--- src/rtl/flash_prog_pkg.sv ---
// Shared encodings for the flash programming sequencer: host commands, FSM states,
// JEDEC unlock addresses/command bytes and the per-command write-sequence ROM.
package flash_prog_pkg;

  typedef enum logic [1:0] {
    CMD_PROG  = 2'b00,
    CMD_ERASE = 2'b01,
    CMD_RESET = 2'b10,
    CMD_RSVD  = 2'b11
  } cmd_e;

  typedef enum logic [3:0] {
    S_IDLE,
    S_WAIT_BUS,
    S_SETUP,
    S_WE_LOW,
    S_HOLD,
    S_NEXT,
    S_POLL_OE,
    S_POLL_GAP,
    S_DONE,
    S_ERR
  } state_e;

  typedef enum logic [1:0] {
    ASEL_ZERO,
    ASEL_555,
    ASEL_2AA,
    ASEL_TGT
  } asel_e;

  localparam logic [11:0] UNLOCK_A1 = 12'h555;
  localparam logic [11:0] UNLOCK_A2 = 12'h2AA;

  localparam logic [7:0] CB_UNLOCK1 = 8'hAA;
  localparam logic [7:0] CB_UNLOCK2 = 8'h55;
  localparam logic [7:0] CB_PROG    = 8'hA0;
  localparam logic [7:0] CB_ERASE   = 8'h80;
  localparam logic [7:0] CB_SECTOR  = 8'h30;
  localparam logic [7:0] CB_RESET   = 8'hF0;

  function automatic logic [2:0] seq_len(input cmd_e cmd);
    case (cmd)
      CMD_PROG:  return 3'd4;
      CMD_ERASE: return 3'd6;
      CMD_RESET: return 3'd1;
      default:   return 3'd0;
    endcase
  endfunction

  function automatic asel_e seq_asel(input cmd_e cmd, input logic [2:0] idx);
    asel_e a;
    a = ASEL_ZERO;
    case (cmd)
      CMD_PROG: begin
        case (idx)
          3'd0, 3'd2: a = ASEL_555;
          3'd1:       a = ASEL_2AA;
          default:    a = ASEL_TGT;
        endcase
      end
      CMD_ERASE: begin
        case (idx)
          3'd0, 3'd2, 3'd3: a = ASEL_555;
          3'd1, 3'd4:       a = ASEL_2AA;
          default:          a = ASEL_TGT;
        endcase
      end
      default: a = ASEL_ZERO;
    endcase
    return a;
  endfunction

  function automatic logic [7:0] seq_data(input cmd_e cmd, input logic [2:0] idx,
                                          input logic [7:0] wdata);
    logic [7:0] d;
    d = CB_RESET;
    case (cmd)
      CMD_PROG: begin
        case (idx)
          3'd0:    d = CB_UNLOCK1;
          3'd1:    d = CB_UNLOCK2;
          3'd2:    d = CB_PROG;
          default: d = wdata;
        endcase
      end
      CMD_ERASE: begin
        case (idx)
          3'd0, 3'd3: d = CB_UNLOCK1;
          3'd1, 3'd4: d = CB_UNLOCK2;
          3'd2:       d = CB_ERASE;
          default:    d = CB_SECTOR;
        endcase
      end
      default: d = CB_RESET;
    endcase
    return d;
  endfunction

endpackage

--- src/rtl/flash_prog_ctrl_gb_bus_sync.sv ---
// Synchronises the Game Boy bus strobes and flags the bus idle once all three
// have been high for IDLE_CYC consecutive clocks.
module gb_bus_sync #(
  parameter int IDLE_CYC = 4
) (
  input  logic clk,
  input  logic rst,
  input  logic gb_cs_n,
  input  logic gb_rd_n,
  input  logic gb_wr_n,
  output logic gb_idle
);
  import flash_prog_pkg::*;

  localparam int CNT_W = $clog2(IDLE_CYC + 1);

  logic [2:0]       r_meta;
  logic [2:0]       r_sync;
  logic [CNT_W-1:0] r_cnt;
  logic             r_idle;
  logic             w_all_high;

  assign w_all_high = &r_sync;
  assign gb_idle    = r_idle;

  always_ff @(posedge clk or posedge rst) begin
    if (rst) begin
      r_meta <= 3'b111;
      r_sync <= 3'b111;
      r_cnt  <= '0;
      r_idle <= 1'b0;
    end else begin
      r_meta <= {gb_cs_n, gb_rd_n, gb_wr_n};
      r_sync <= r_meta;
      if (!w_all_high) begin
        r_cnt  <= '0;
        r_idle <= 1'b0;
      end else if (r_cnt != CNT_W'(IDLE_CYC)) begin
        // counter parks at IDLE_CYC so gb_idle stays set while the bus is quiet
        r_cnt  <= r_cnt + 1'b1;
        r_idle <= (r_cnt == CNT_W'(IDLE_CYC - 1));
      end
    end
  end

endmodule

--- src/rtl/flash_prog_ctrl.sv ---
// Flash bus sequencer/arbiter: runs JEDEC program/erase/reset sequences for the host
// port, polls DQ7 for completion and yields the bus whenever the Game Boy is active.
module flash_prog_ctrl #(
  parameter int ADDR_W      = 23,
  parameter int WE_PULSE    = 3,
  parameter int IDLE_CYC    = 4,
  parameter int POLL_OE     = 2,
  parameter int POLL_MAX    = 1 << 20,
  parameter int RESTART_MAX = 3
) (
  input  logic              clk,
  input  logic              rst,
  input  logic              gb_cs_n,
  input  logic              gb_rd_n,
  input  logic              gb_wr_n,
  input  logic              host_req,
  input  logic [1:0]        host_cmd,
  input  logic [ADDR_W-1:0] host_addr,
  input  logic [7:0]        host_wdata,
  output logic              host_busy,
  output logic              host_ack,
  output logic              host_err,
  output logic              bus_grant,
  output logic [ADDR_W-1:0] fl_addr,
  output logic [7:0]        fl_dq_out,
  output logic              fl_dq_oe,
  input  logic [7:0]        fl_dq_in,
  output logic              fl_we_n,
  output logic              fl_oe_n,
  output logic              fl_ce_n
);
  import flash_prog_pkg::*;

  localparam int PH_MAX = (WE_PULSE > POLL_OE) ? WE_PULSE : POLL_OE;
  localparam int PH_W   = $clog2(PH_MAX + 1);
  localparam int POLL_W = $clog2(POLL_MAX + 1);
  localparam int RST_W  = $clog2(RESTART_MAX + 2);

  state_e            r_state, w_state_nxt;
  logic [2:0]        r_idx, w_idx_nxt;
  logic [PH_W-1:0]   r_ph, w_ph_nxt;
  logic [POLL_W-1:0] r_poll, w_poll_nxt;
  logic [RST_W-1:0]  r_restart, w_restart_nxt;
  logic              r_polling, w_polling_nxt;

  cmd_e              r_cmd;
  logic [ADDR_W-1:0] r_tgt_addr;
  logic [7:0]        r_wdata;

  logic              r_we_n, r_oe_n, r_ce_n, r_dq_oe, r_grant;
  logic              r_busy, r_ack, r_err;
  logic [ADDR_W-1:0] r_fl_addr;
  logic [7:0]        r_fl_dq;

  logic              w_gb_idle;
  logic              w_accept;
  logic              w_last;
  logic              w_dq7_exp;
  asel_e             w_asel;
  logic [ADDR_W-1:0] w_seq_addr;
  logic              w_unused_dq;

  gb_bus_sync #(
    .IDLE_CYC (IDLE_CYC)
  ) u_gb_sync (
    .clk     (clk),
    .rst     (rst),
    .gb_cs_n (gb_cs_n),
    .gb_rd_n (gb_rd_n),
    .gb_wr_n (gb_wr_n),
    .gb_idle (w_gb_idle)
  );

  assign w_accept    = (r_state == S_IDLE) && host_req;
  assign w_last      = (r_idx == (seq_len(r_cmd) - 3'd1));
  assign w_dq7_exp   = (r_cmd == CMD_PROG) ? r_wdata[7] : 1'b1;
  assign w_unused_dq = ^fl_dq_in[6:0];

  always_comb begin
    w_state_nxt   = r_state;
    w_idx_nxt     = r_idx;
    w_ph_nxt      = r_ph;
    w_poll_nxt    = r_poll;
    w_restart_nxt = r_restart;
    w_polling_nxt = r_polling;
    case (r_state)
      S_IDLE: begin
        if (host_req) begin
          w_idx_nxt     = '0;
          w_ph_nxt      = '0;
          w_poll_nxt    = '0;
          w_restart_nxt = '0;
          w_polling_nxt = 1'b0;
          w_state_nxt   = (cmd_e'(host_cmd) == CMD_RSVD) ? S_ERR : S_WAIT_BUS;
        end
      end
      S_WAIT_BUS: begin
        if (w_gb_idle) begin
          w_ph_nxt    = '0;
          w_state_nxt = r_polling ? S_POLL_OE : S_SETUP;
        end
      end
      S_SETUP: begin
        w_ph_nxt    = '0;
        w_state_nxt = S_WE_LOW;
      end
      S_WE_LOW: begin
        if (r_ph == PH_W'(WE_PULSE - 1)) w_state_nxt = S_HOLD;
        else                             w_ph_nxt    = r_ph + 1'b1;
      end
      S_HOLD: w_state_nxt = S_NEXT;
      S_NEXT: begin
        if (w_last) begin
          if (r_cmd == CMD_RESET) begin
            w_state_nxt = S_DONE;
          end else begin
            w_polling_nxt = 1'b1;
            w_ph_nxt      = '0;
            w_state_nxt   = w_gb_idle ? S_POLL_OE : S_WAIT_BUS;
          end
        end else if (!w_gb_idle) begin
          // an interrupted unlock sequence is invalid on the flash side; start it over
          w_idx_nxt     = '0;
          w_restart_nxt = r_restart + 1'b1;
          w_state_nxt   = (r_restart == RST_W'(RESTART_MAX)) ? S_ERR : S_WAIT_BUS;
        end else begin
          w_idx_nxt   = r_idx + 1'b1;
          w_state_nxt = S_SETUP;
        end
      end
      S_POLL_OE: begin
        if (r_ph == PH_W'(POLL_OE - 1)) begin
          if (fl_dq_in[7] == w_dq7_exp) begin
            w_state_nxt = S_DONE;
          end else begin
            w_poll_nxt  = r_poll + 1'b1;
            w_state_nxt = (r_poll == POLL_W'(POLL_MAX - 1)) ? S_ERR : S_POLL_GAP;
          end
        end else begin
          w_ph_nxt = r_ph + 1'b1;
        end
      end
      S_POLL_GAP: begin
        w_ph_nxt    = '0;
        w_state_nxt = w_gb_idle ? S_POLL_OE : S_WAIT_BUS;
      end
      S_DONE, S_ERR: w_state_nxt = S_IDLE;
      default:       w_state_nxt = S_IDLE;
    endcase
  end

  always_comb begin
    w_asel = seq_asel(r_cmd, w_idx_nxt);
    case (w_asel)
      ASEL_555: w_seq_addr = ADDR_W'(UNLOCK_A1);
      ASEL_2AA: w_seq_addr = ADDR_W'(UNLOCK_A2);
      ASEL_TGT: w_seq_addr = r_tgt_addr;
      default:  w_seq_addr = '0;
    endcase
  end

  always_ff @(posedge clk) begin
    if (w_accept) begin
      r_cmd      <= cmd_e'(host_cmd);
      r_tgt_addr <= host_addr;
      r_wdata    <= host_wdata;
    end
  end

  // Outputs are registered from the next state so every strobe is glitch-free
  // and falls back to its idle level the moment rst is asserted.
  always_ff @(posedge clk or posedge rst) begin
    if (rst) begin
      r_state   <= S_IDLE;
      r_idx     <= '0;
      r_ph      <= '0;
      r_poll    <= '0;
      r_restart <= '0;
      r_polling <= 1'b0;
      r_we_n    <= 1'b1;
      r_oe_n    <= 1'b1;
      r_ce_n    <= 1'b1;
      r_dq_oe   <= 1'b0;
      r_grant   <= 1'b0;
      r_busy    <= 1'b0;
      r_ack     <= 1'b0;
      r_err     <= 1'b0;
      r_fl_addr <= '0;
      r_fl_dq   <= '0;
    end else begin
      r_state   <= w_state_nxt;
      r_idx     <= w_idx_nxt;
      r_ph      <= w_ph_nxt;
      r_poll    <= w_poll_nxt;
      r_restart <= w_restart_nxt;
      r_polling <= w_polling_nxt;
      r_we_n    <= !(w_state_nxt == S_WE_LOW);
      r_oe_n    <= !(w_state_nxt == S_POLL_OE);
      r_ce_n    <= !(w_state_nxt inside {S_SETUP, S_WE_LOW, S_HOLD, S_POLL_OE});
      r_dq_oe   <= (w_state_nxt inside {S_SETUP, S_WE_LOW, S_HOLD});
      r_grant   <= (w_state_nxt inside {S_SETUP, S_WE_LOW, S_HOLD, S_NEXT,
                                        S_POLL_OE, S_POLL_GAP});
      r_busy    <= (w_state_nxt != S_IDLE);
      r_ack     <= (w_state_nxt inside {S_DONE, S_ERR});
      r_err     <= (w_state_nxt == S_ERR);
      if (w_state_nxt == S_SETUP) begin
        r_fl_addr <= w_seq_addr;
        r_fl_dq   <= seq_data(r_cmd, w_idx_nxt, r_wdata);
      end else if (w_state_nxt == S_POLL_OE) begin
        r_fl_addr <= r_tgt_addr;
      end
    end
  end

  assign fl_we_n   = r_we_n;
  assign fl_oe_n   = r_oe_n;
  assign fl_ce_n   = r_ce_n;
  assign fl_dq_oe  = r_dq_oe;
  assign bus_grant = r_grant;
  assign host_busy = r_busy;
  assign host_ack  = r_ack;
  assign host_err  = r_err;
  assign fl_addr   = r_fl_addr;
  assign fl_dq_out = r_fl_dq;

endmodule

--- config.mk ---
export PLATFORM = ihp-sg13g2
export DESIGN_NAME = flash_prog_ctrl
export DESIGN_NICKNAME = d
export VERILOG_FILES = /design/src/rtl/flash_prog_pkg.sv /design/src/rtl/flash_prog_ctrl_gb_bus_sync.sv /design/src/rtl/flash_prog_ctrl.sv
export SDC_FILE = /design/constraint.sdc
export NUM_CORES = 1
export LEC_CHECK = 0
export CAP_MARGIN = 10
export CORE_MARGIN = 24
export CORE_UTILIZATION = 38
export CTS_BUF_LIST = sg13g2_buf_4
export DETAILED_ROUTE_END_ITERATION = 6
export DONT_BUFFER_PORTS = 1
export MAX_ROUTING_LAYER = Metal4
export PLACE_DENSITY = 0.62
export SETUP_SLACK_MARGIN = 0.2
export SLEW_MARGIN = 20
export SYNTH_ARGS = -nofsm -noshare
export SYNTH_HDL_FRONTEND = slang
export SYNTH_SLANG_ARGS = --single-unit
export TNS_END_PERCENT = 100
--- constraint.sdc ---
create_clock -name clk -period 4.15 [get_ports clk]
set_input_delay 1.0375 -clock clk [delete_from_list [all_inputs] [get_ports clk]]
set_output_delay 1.0375 -clock clk [all_outputs]
set_load 0.02 [all_outputs]
* Yosys cells after proc, flatten, opt, wreduce, memory -nomap -nowiden *
Index checks and enable logic that the tools add are counted.
W data, S select, Z words.

word-level totals
  output and inout bits = 39
  word-level logic and storage cells = 151
  input port bits = 47
  flip-flop bits (word level) = 116

cells by class
  reduce and logical (&&, ||, !) cells = 26
  muxes and demuxes = 52
  equal/unequal tests = 44
  $add $sub $neg = 6

operators by type and width
  operator                 number
  $pmux W23 S3             1
  $mux W21                 3
  $pmux W8 S3              2
  $mux W23                 2
  $mux W4                  11
  $pmux W21 S2             1
  $eq A4 B3 Y1 const B     8
  $pmux W4 S8              1
  $mux W3                  10
  $add A21 B1 Y21 const B  1
  $eq A21 B20 Y1 const B   1
  $ne A2 B2 Y1 const B     10
  $eq A4 B2 Y1 const B     4
  $pmux W8 S2              1
  $eq A3 B2 Y1 const B     4
  $mux W2                  6
  $pmux W2 S2              3
  $pmux W2 S6              1
  $pmux W3 S2              2
  $reduce_and A4 Y1        3
  $reduce_bool A6 Y1       2
  $eq A2 B2 Y1 const B     5
  $add A3 B1 Y3 const B    3
  $pmux W3 S3              1
  25 further kinds         42

* Depth between registers and ports, before layout *
Gate-level depths: netlist (run 1).

  depth in word-level cells = 13
  depth in mapped cells = 13
  mapped depth without buffers = 8

* Modules after synthesis *
A second synthesis (run 1) with hierarchy kept.

unflattened totals
  cell total of the unflattened synthesis = 576
  area, all modules = 10,243.6 µm²

by module, submodules not included
  module           instances  area an instance (µm²)  sequential area each (µm²)  cells each
  flash_prog_ctrl  1          9,612.2                 5,143.8                     551
  gb_bus_sync      1          631.4                   489.9                       25

* Worst setup path before layout (run 1) *
Ideal clock, no wire load.

  path type = input-to-reg
  start = input port host_req
  end = register r_fl_addr[0], in the netlist fl_addr[0]
  setup slack = 1.899 ns
  library setup time = 0.138 ns
  stages = 9
  data required time = 4.012 ns
  data arrival time = 2.113 ns
  cell sequence = nand2b_1 > nor3_2 > nor2_1 > a221oi_1 > mux2_1 > buf_8 > a21o_1 > buf_2 > a221oi_1

between the ends
  longest elaborated chain between the ends = 9

ends and longest elaborated chain
  item                                                 line                                        text
  from (decl)                                          flash_prog_ctrl.sv:16                       input logic host_req,
  $mux W3                                              flash_prog_ctrl.sv:88                       if (host_req) begin
  $pmux W3 S2                                          flash_prog_ctrl.sv:86                       case (r_state)
  $eq A3 B2 Y1, or another cell as far along           flash_prog_pkg.sv:56, flash_prog_pkg.sv:63
  $reduce_or A3 Y1, or another cell as far along       flash_prog_pkg.sv:63                        case (idx)
  $pmux W2 S2 (on tied branches)                       flash_prog_pkg.sv:63, flash_prog_pkg.sv:56
  $pmux W2 S2                                          flash_prog_pkg.sv:54                        case (cmd)
  $eq A2 B2 Y1 / $eq A2 B1 Y1 (equally long branches)  flash_prog_ctrl.sv:154                      case (w_asel)
  $pmux W23 S3                                         flash_prog_ctrl.sv:154
  $mux W23                                             flash_prog_ctrl.sv:206                      if (w_state_nxt == S_SETUP) begin
  to (signal assigned)                                 flash_prog_ctrl.sv:207                      r_fl_addr <= w_seq_addr;
  to (signal assigned)                                 flash_prog_ctrl.sv:210                      r_fl_addr <= r_tgt_addr;
  to (decl)                                            flash_prog_ctrl.sv:52                       logic [ADDR_W-1:0] r_fl_addr;

Several ways; a longest one is shown, not always the timed one.
A chain may end at the register's enable or synchronous reset.

* Final worst setup path (run 1) *
  start = input port host_req
  end = register r_fl_addr[19], in the netlist fl_addr[19]

The elaborated chain is that of the path after synthesis.

==> metrics, run 1 <==
status=finished with violations; failing checks=max-fanout violations; syn_area_per_cell=18.4 um^2; synth warn=1; Peak Freq=403 MHz; CP Data Required Time=4.42 ns; Metal3 wire length=8.70 mm; Finish-stage setup viols=0; tapcell count=0; clk buf depth=3; Worst path max stage delay=0.40 ns; commonest cells after routing, fill and taps aside=dfrbpq_1 (115), o21ai_1 (52), inv_1 (51), buf_4 (49), buf_1 (41); max-fanout violation count=1; first-pass GRT wire length=30.3 mm; Die Wd=212 um; Peak VDD IR=3.38 mV; Setup TNS=0 ns; post-synthesis register bit count=115; top layer in use=Metal4; Root Buffer Master=buf_4; CP max stage cell=a221oi_1; final setup margin=1.67 ns; clock insertion delay at the later pin of the skew report=0.39 ns; Placement Rows=42; GRT Overall Usage=0.0809; average routed wire per standard cell=29.2 um; HPWL Detailed=14.6 mm; area delta synth->final=8.86%; Post-CTS Setup Bufs=0; Core Region=0.0261 mm^2; die area=0.0451 mm^2; clk sinks=115; DR DRC count=0; HP Class=reg -> reg; Hold Buf Count CTS=0; crit-path cells=nand2b_1, nor3_2, buf_1, nor2_1, a221oi_1, mux2_1, nand2_2, buf_1, and3_1; vias in the first global route=4457; Post-Syn Area=0.0103 mm^2; dpl ws=1.31 ns; # fillers=1577; Metal4 WL=463 um; antenna violations before repair=0; Metal2 WL=10.1 mm; post-synth top area cell=dfrbpq_1; H-tree levels=5; Cell variety after synth=37; Seq/Total Area, Yosys=0.549; pwr dens=256 mW/mm^2; post-synth top area share=0.549; DRT iter0 DRCs=245; vias per inst=6.38; FF+latch area=0.00563 mm^2; synth top area cells=dfrbpq_1 (55%), mux2_1 (7.1%), o21ai_1 (4.6%); Setup crit end kind=flip-flop; Crit Path Max Fanout=8; Max Clock Skew=0.00932 ns; leakage=979 nW; worst slew pin tran=0.430 ns; Antenna Cells=0; most used cell, CP=buf_1; CTS resizes=0; Synth Flop Type=dfrbpq_1; via count=4199; largest net degree at the start of global routing=17; Worst Path Arrival=2.75 ns; ANT nets after route=0; Tmin final=2.48 ns; Final period util=0.598; Die Ht=212 um; Initial DRT Pass Iterations=4; max-slew violation count=0; share of layout cells above drive strength 1=0.0942; Rel. slew slack=0.828; Initial Util=0.394; CP Launch Type=input pin; number of clock buffers inserted by TritonCTS=49; Port Buffer Count=0; unrepaired setup endpoints after global routing=false; # IOs=86; Fin Hold WS=0.192 ns; MaxCap Viol Count=0; Final Hold Fails=0; CTS tree=done; gp weighted congestion=0.647; Crit Path Class=in -> reg; Total Wirelength=19.2 mm; grt total ovfl=0; Final Net Count=694; fin util=0.428; leading cell type in the layout, fill and taps excluded=dfrbpq_1; clock-pin transition on the worst setup and hold timing paths=0.04 ns; synthesized instance count=558; multi-input logic area=0.00399 mm^2
area by class of cell:
cell class / instances / area share
Sequential cell: 115 / 0.505
Multi-Input combinational cell: 367 / 0.357
Clock buffer: 49 / 0.0637
Timing Repair Buffer: 41 / 0.0266
Tie cell: 33 / 0.0214
Inverter: 40 / 0.0198
Clock inverter: 13 / 0.00634
where the power goes:
| group | switching [mW] | internal, mW | total [mW] |
|---|---|---|---|
| clock network | 0.317 | 0.439 | 0.756 |
| logic | 0.153 | 0.143 | 0.296 |
| registers | 0.0769 | 1.73 | 1.80 |
| total | 0.546 | 2.31 | 2.86 |
sequential cells by signal, summed over array words and instances, names as in the netlist, 8 cells and up:
name / flops
fl_addr: 23
fl_dq_out: 8
r_poll: 21
r_tgt_addr: 23
r_wdata: 8
critical path: cells and delay by family:
family          cells  cell delay, ns
compound gates      1            0.40
mux                 1            0.33
buf+inv             2            0.38
simple gates        5            0.61
per-layer routing:
| metal | GRT usage | vias up |
|---|---|---|
| Metal2 | 0.142 | 1919 |
| Metal5 | - | - |
| Metal3 | 0.0962 | 91 |
| Metal4 | 0.000194 | 0 |
| Metal1 | - | 2189 |
stage by stage:
step                      power [mW]  cells  instance area [um^2]
final                           2.86    658                 11200
after global routing            2.98    658                 11200
after CTS                       2.87    658                 11200
after detailed placement        2.12    596                 10400
after global placement          2.10    596                 10400
after floorplan                 2.04    590                 10500
Yosys cell counts (7+ instances only):
| master | n |
|---|---|
| nand3_1 | 12 |
| a221oi_1 | 13 |
| buf_1 | 14 |
| nand2_1 | 37 |
| nor2b_1 | 16 |
| nand4_1 | 8 |
| inv_1 | 38 |
| buf_2 | 9 |
| nand2b_1 | 12 |
| and3_1 | 15 |
| xnor2_1 | 12 |
| nor3_1 | 11 |
| buf_4 | 7 |
| a22oi_1 | 13 |
| dfrbpq_1 | 115 |
| a21o_1 | 9 |
| or2_1 | 9 |
| nor4_1 | 8 |
| mux2_1 | 40 |
| o21ai_1 | 52 |
| nor2_1 | 37 |
| and2_1 | 9 |
| a21oi_1 | 24 |
cells by family after synthesis:
group	after synthesis	share of synthesized area
other cells	1	0.000708
flops	115	0.549
mux	40	0.0708
simple gates	194	0.177
xor+xnor	18	0.0255
buf+inv	75	0.0609
compound gates	115	0.116
path summary, 6_finish.rpt:
| path | start | end | slack [ns] | depth (start not counted) |
|---|---|---|---|---|
| worst max register to register | r_state[0] | fl_addr[19] | 1.90 | 9 |
| max in group asynchronous | rst | fl_dq_out[5] | 2.36 | 5 |
| worst min-delay path | u_gb_sync.r_meta[1] | u_gb_sync.r_sync[1] | 0.19 | 0 |
| worst min register to register | u_gb_sync.r_meta[1] | u_gb_sync.r_sync[1] | 0.19 | 0 |
| min in group asynchronous | rst | fl_addr[20] | 0.94 | 1 |
| worst max-delay path | host_req | fl_addr[19] | 1.67 | 9 |
Note: power is estimated with default switching activity, not from simulation.
==> inputs of run 2 (changes only) <==
Settings changed: PLACE_DENSITY 0.62 to 0.64.
Clock period 4.15 ns to 2.2 ns, I/O delays scaled along.
==> metrics, run 2 (synthesized netlist as in run 1, its figures left out) <==
grt total ovfl=0; vias in the first global route=4378; average routed wire per standard cell=28.9 um; gp weighted congestion=0.643; Final Net Count=709; Metal3 wire length=8.67 mm; via count=4220; Peak VDD IR=3.89 mV; power consumption=5.38 mW; Metal4 WL=605 um; most used cell, CP=buf_2; clock power share=0.262; first-pass GRT wire length=30.1 mm; CP top delay family=simple AND/OR/NAND/NOR gates; tapcell count=0; Core Region=0.0261 mm^2; Final Hold Fails=0; Max Clock Skew=0.0124 ns; clock-pin transition on the worst setup and hold timing paths=0.03 ns; HP Class=reg -> reg; commonest cells after routing, fill and taps aside=dfrbpq_1 (115), o21ai_1 (52), inv_1 (50), buf_4 (49), buf_1 (49); Finish-stage setup viols=0; Metal2 WL=10.2 mm; leading cell type in the layout, fill and taps excluded=dfrbpq_1; CP Data Required Time=2.47 ns; largest net degree at the start of global routing=17; max-slew violation count=0; CP bufs+invs=3; ANT nets after route=0; combinational share of power=0.105; H-tree levels=5; CP max stage cell=mux2_1; Fin Hold WS=0.193 ns; # IOs=86; share of layout cells above drive strength 1=0.111; Port Buffer Count=0; failing checks=max-fanout violations; antenna violations before repair=0; Total Wirelength=19.4 mm; Worst path max stage delay=0.28 ns; GRT Overall Usage=0.0809; fin util=0.435; switching share of power=0.189; Flop pwr share=0.633; # fillers=1574; clk buf depth=3; Placement Rows=42; crit-path cells=or2_1, nor3_2, buf_2, buf_1, and4_1, a221oi_1, mux2_1, nand2_2, buf_2, and3_1; CP Launch Type=flip-flop; DRT iter0 DRCs=274; clock insertion delay at the later pin of the skew report=0.39 ns; MaxCap Viol Count=0; Die Wd=212 um; clk sinks=115; Setup crit end kind=flip-flop; Crit Path Max Fanout=8; Initial Util=0.394; HPWL Detailed=14.9 mm; area delta synth->final=10.6%; Peak Freq=532 MHz; Root Buffer Master=buf_4; CTS tree=done; Worst Path Arrival=2.15 ns; DR DRC count=0; Antenna Cells=0; Initial DRT Pass Iterations=4; leakage=968 nW; vias per inst=6.27; unrepaired setup endpoints after global routing=false; status=finished with violations; Hold Buf Count CTS=0; die area=0.0451 mm^2; NetSw=1.02 mW; Setup TNS=0 ns; Tmin final=1.88 ns; P_int=4.36 mW; max-fanout violation count=1; Final period util=0.855; Rel. slew slack=0.870; Die Ht=212 um; worst slew pin tran=0.325 ns; pwr dens=474 mW/mm^2; Crit Path Class=reg -> reg; number of clock buffers inserted by TritonCTS=49
-- run 2: cell types whose count changed in the layout (fill, tap and decap cells not counted), sizes merged --
cell  previous run  this run
buf             90       105
-- run 2: routing by layer --
layer | global-route usage | share of wire | vias to the layer above
Metal3 | 0.0947 | 0.45 | 100
Metal5 | - | 0 | -
Metal4 | 0.00360 | 0.031 | 0
Metal2 | 0.141 | 0.52 | 1901
Metal1 | - | - | 2219
-- run 2: what timing repair did --
item / in CTS / in global routing
endpoints found under the setup margin: 0 / 28
hold endpoints to repair: 0 / 0
setup buffers: 0 / 7
gates resized for setup: 0 / 7
-- run 2: cell type report --
type / count / area [um^2] / share of cell area
Inverter: 40 / 223 / 0.0197
Clock buffer: 49 / 711 / 0.0627
Multi-Input combinational cell: 367 / 4030 / 0.355
Timing Repair Buffer: 56 / 434 / 0.0382
Clock inverter: 13 / 70.8 / 0.00624
Sequential cell: 115 / 5630 / 0.497
Tie cell: 33 / 240 / 0.0211
-- run 2: stage by stage --
| step | setup slack (ns) | std cells | instance area (um^2) |
|---|---|---|---|
| 2_1_floorplan | 0.437 | 590 | 10500 |
| 3_3_place_gp | 0.192 | 604 | 10500 |
| 3_5_place_dp | 0.172 | 604 | 10500 |
| 4_1_cts | 0.221 | 666 | 11200 |
| 5_1_grt | 0.195 | 673 | 11300 |
| 6_report | 0.320 | 673 | 11300 |
-- run 2: power by group through the flow --
stage	registers (mW)	logic (mW)	clock network (mW)
CTS	3.41	0.564	1.43
global route	3.43	0.626	1.55
detailed placement	3.43	0.560	0
floorplan	3.37	0.476	0
global placement	3.43	0.539	0
finish	3.40	0.566	1.41
-- run 2: path summary, 6_finish.rpt --
path                                     start             endpoint  slack (ns)  cells past startpoint
min reg2reg                u_gb_sync.r_meta[0]  u_gb_sync.r_sync[0]        0.19                      0
max reg2reg                         r_state[1]          fl_addr[15]        0.32                     10
max                                 r_state[1]          fl_addr[15]        0.32                     10
min in group asynchronous                  rst          fl_addr[16]        0.37                      1
max in group asynchronous                  rst           r_poll[17]        1.28                      3
min                        u_gb_sync.r_meta[0]  u_gb_sync.r_sync[0]        0.19                      0
==> inputs of run 3 (changes only) <==
Settings changed: CAP_MARGIN 10 to unset, CORE_ASPECT_RATIO set to 1.4.
==> metrics, run 3 (synthesized netlist as in run 1, its figures left out) <==
Finish-stage setup viols=0; Setup TNS=0 ns; Total Wirelength=19.8 mm; Final Hold Fails=0; clk buf depth=3; NetSw=1.04 mW; # IOs=86; Peak Freq=535 MHz; Crit Path Max Fanout=8; number of clock buffers inserted by TritonCTS=49; antenna violations before repair=0; max-fanout violation count=1; via count=4283; Final Net Count=708; Tmin final=1.87 ns; # fillers=1582; share of layout cells above drive strength 1=0.115; Die Ht=242 um; switching share of power=0.192; DR DRC count=0; Post-DP Area=0.0105 mm^2; worst slew pin tran=0.328 ns; Final period util=0.849; first-pass GRT wire length=30.7 mm; GRT Overall Usage=0.0831; pwr dens=476 mW/mm^2; DRT iter0 DRCs=253; Max Clock Skew=0.0172 ns; gp weighted congestion=0.638; clock insertion delay at the later pin of the skew report=0.39 ns; Placement Rows=50; Rel. slew slack=0.869; clock power share=0.264; Port Buffer Count=0; status=finished with violations; Finished Cell Area=0.0113 mm^2; vias per inst=6.37; clk sinks=115; Setup crit end kind=flip-flop; HP Class=reg -> reg; CP Launch Type=flip-flop; Worst Path Arrival=2.12 ns; grt total ovfl=0; Initial DRT Pass Iterations=4; tapcell count=0; Peak VDD IR=4.66 mV; unrepaired setup endpoints after global routing=true; average routed wire per standard cell=29.4 um; P_int=4.36 mW; combinational share of power=0.103; Fin Hold WS=0.194 ns; Crit Path Class=reg -> reg; area delta synth->final=10.6%; ANT nets after route=0; Root Buffer Master=buf_4; die area=0.0453 mm^2; max-slew violation count=0; clock-pin transition on the worst setup and hold timing paths=0.04 ns; failing checks=max-fanout violations; Hold Buf Count CTS=0; largest net degree at the start of global routing=17; Initial Util=0.391; leakage=976 nW; Core Region=0.0262 mm^2; fin util=0.433; CP Data Required Time=2.45 ns; commonest cells after routing, fill and taps aside=dfrbpq_1 (115), o21ai_1 (52), buf_4 (51), inv_1 (50), buf_1 (45); CTS tree=done; HPWL Detailed=15.2 mm; leading cell type in the layout, fill and taps excluded=dfrbpq_1; H-tree levels=5; power consumption=5.40 mW; Flop pwr share=0.632; Die Wd=187 um; vias in the first global route=4460; Antenna Cells=0; MaxCap Viol Count=0
[run 3: repair_timing]
action / CTS / global route
endpoints found under the setup margin: 0 / 21
gates resized for setup: 0 / 5
setup buffers: 0 / 5
endpoints found under the hold margin: 0 / 0
[run 3: per-layer routing]
layer | wire length [um] | vias to the layer above | global-route usage
Metal5 | 0 | - | -
Metal4 | 561 | 0 | 0.000589
Metal3 | 8110 | 95 | 0.0875
Metal2 | 11100 | 1974 | 0.160
Metal1 | - | 2214 | -
[run 3: per-stage QoR]
step | cells | worst slack, ns
CTS | 667 | 0.267
detailed placement | 605 | 0.0929
floorplan | 590 | 0.437
finish | 672 | 0.333
global route | 672 | 0.178
global placement | 605 | 0.149
[run 3: layout make-up]
cell class              instances  area (um^2)  share of cell area
inverters                      40          223              0.0197
clock buffers                  49          711              0.0627
clock inverters                13         70.8             0.00623
flip-flops and latches        115         5630               0.496
tie cells                      33          240              0.0211
multi-input cells             367         4030               0.355
repair buffers                 55          443              0.0390
[run 3: critical path: stages (launching register included)]
cell      delay, ns
dfrbpq_1       0.24
nand4_1        0.12
buf_2          0.12
nor4_2         0.19
a21oi_2        0.13
a221oi_1       0.19
or2_1          0.19
buf_2          0.17
buf_1          0.17
a21oi_1        0.10
a22oi_1        0.10
[run 3: power by group through the flow]
stage,combinational (mW),clock [mW],sequential (mW)
after detailed placement,0.549,0,3.44
after global placement,0.534,0,3.43
after CTS,0.554,1.45,3.42
after floorplan,0.476,0,3.37
final,0.559,1.43,3.41
after global routing,0.620,1.56,3.44
[run 3: path summary, 6_finish.rpt]
| path | start | end | slack (ns) | depth (start not counted) |
|---|---|---|---|---|
| worst max-delay path | r_poll[0] | fl_addr[1] | 0.33 | 10 |
| worst min-delay path | u_gb_sync.r_meta[0] | u_gb_sync.r_sync[0] | 0.19 | 0 |
| worst max register to register | r_poll[0] | fl_addr[1] | 0.33 | 10 |
| worst min register to register | u_gb_sync.r_meta[0] | u_gb_sync.r_sync[0] | 0.19 | 0 |
| max in group asynchronous | rst | u_gb_sync.r_sync[2] | 1.28 | 4 |
| min in group asynchronous | rst | r_poll[14] | 0.35 | 1 |
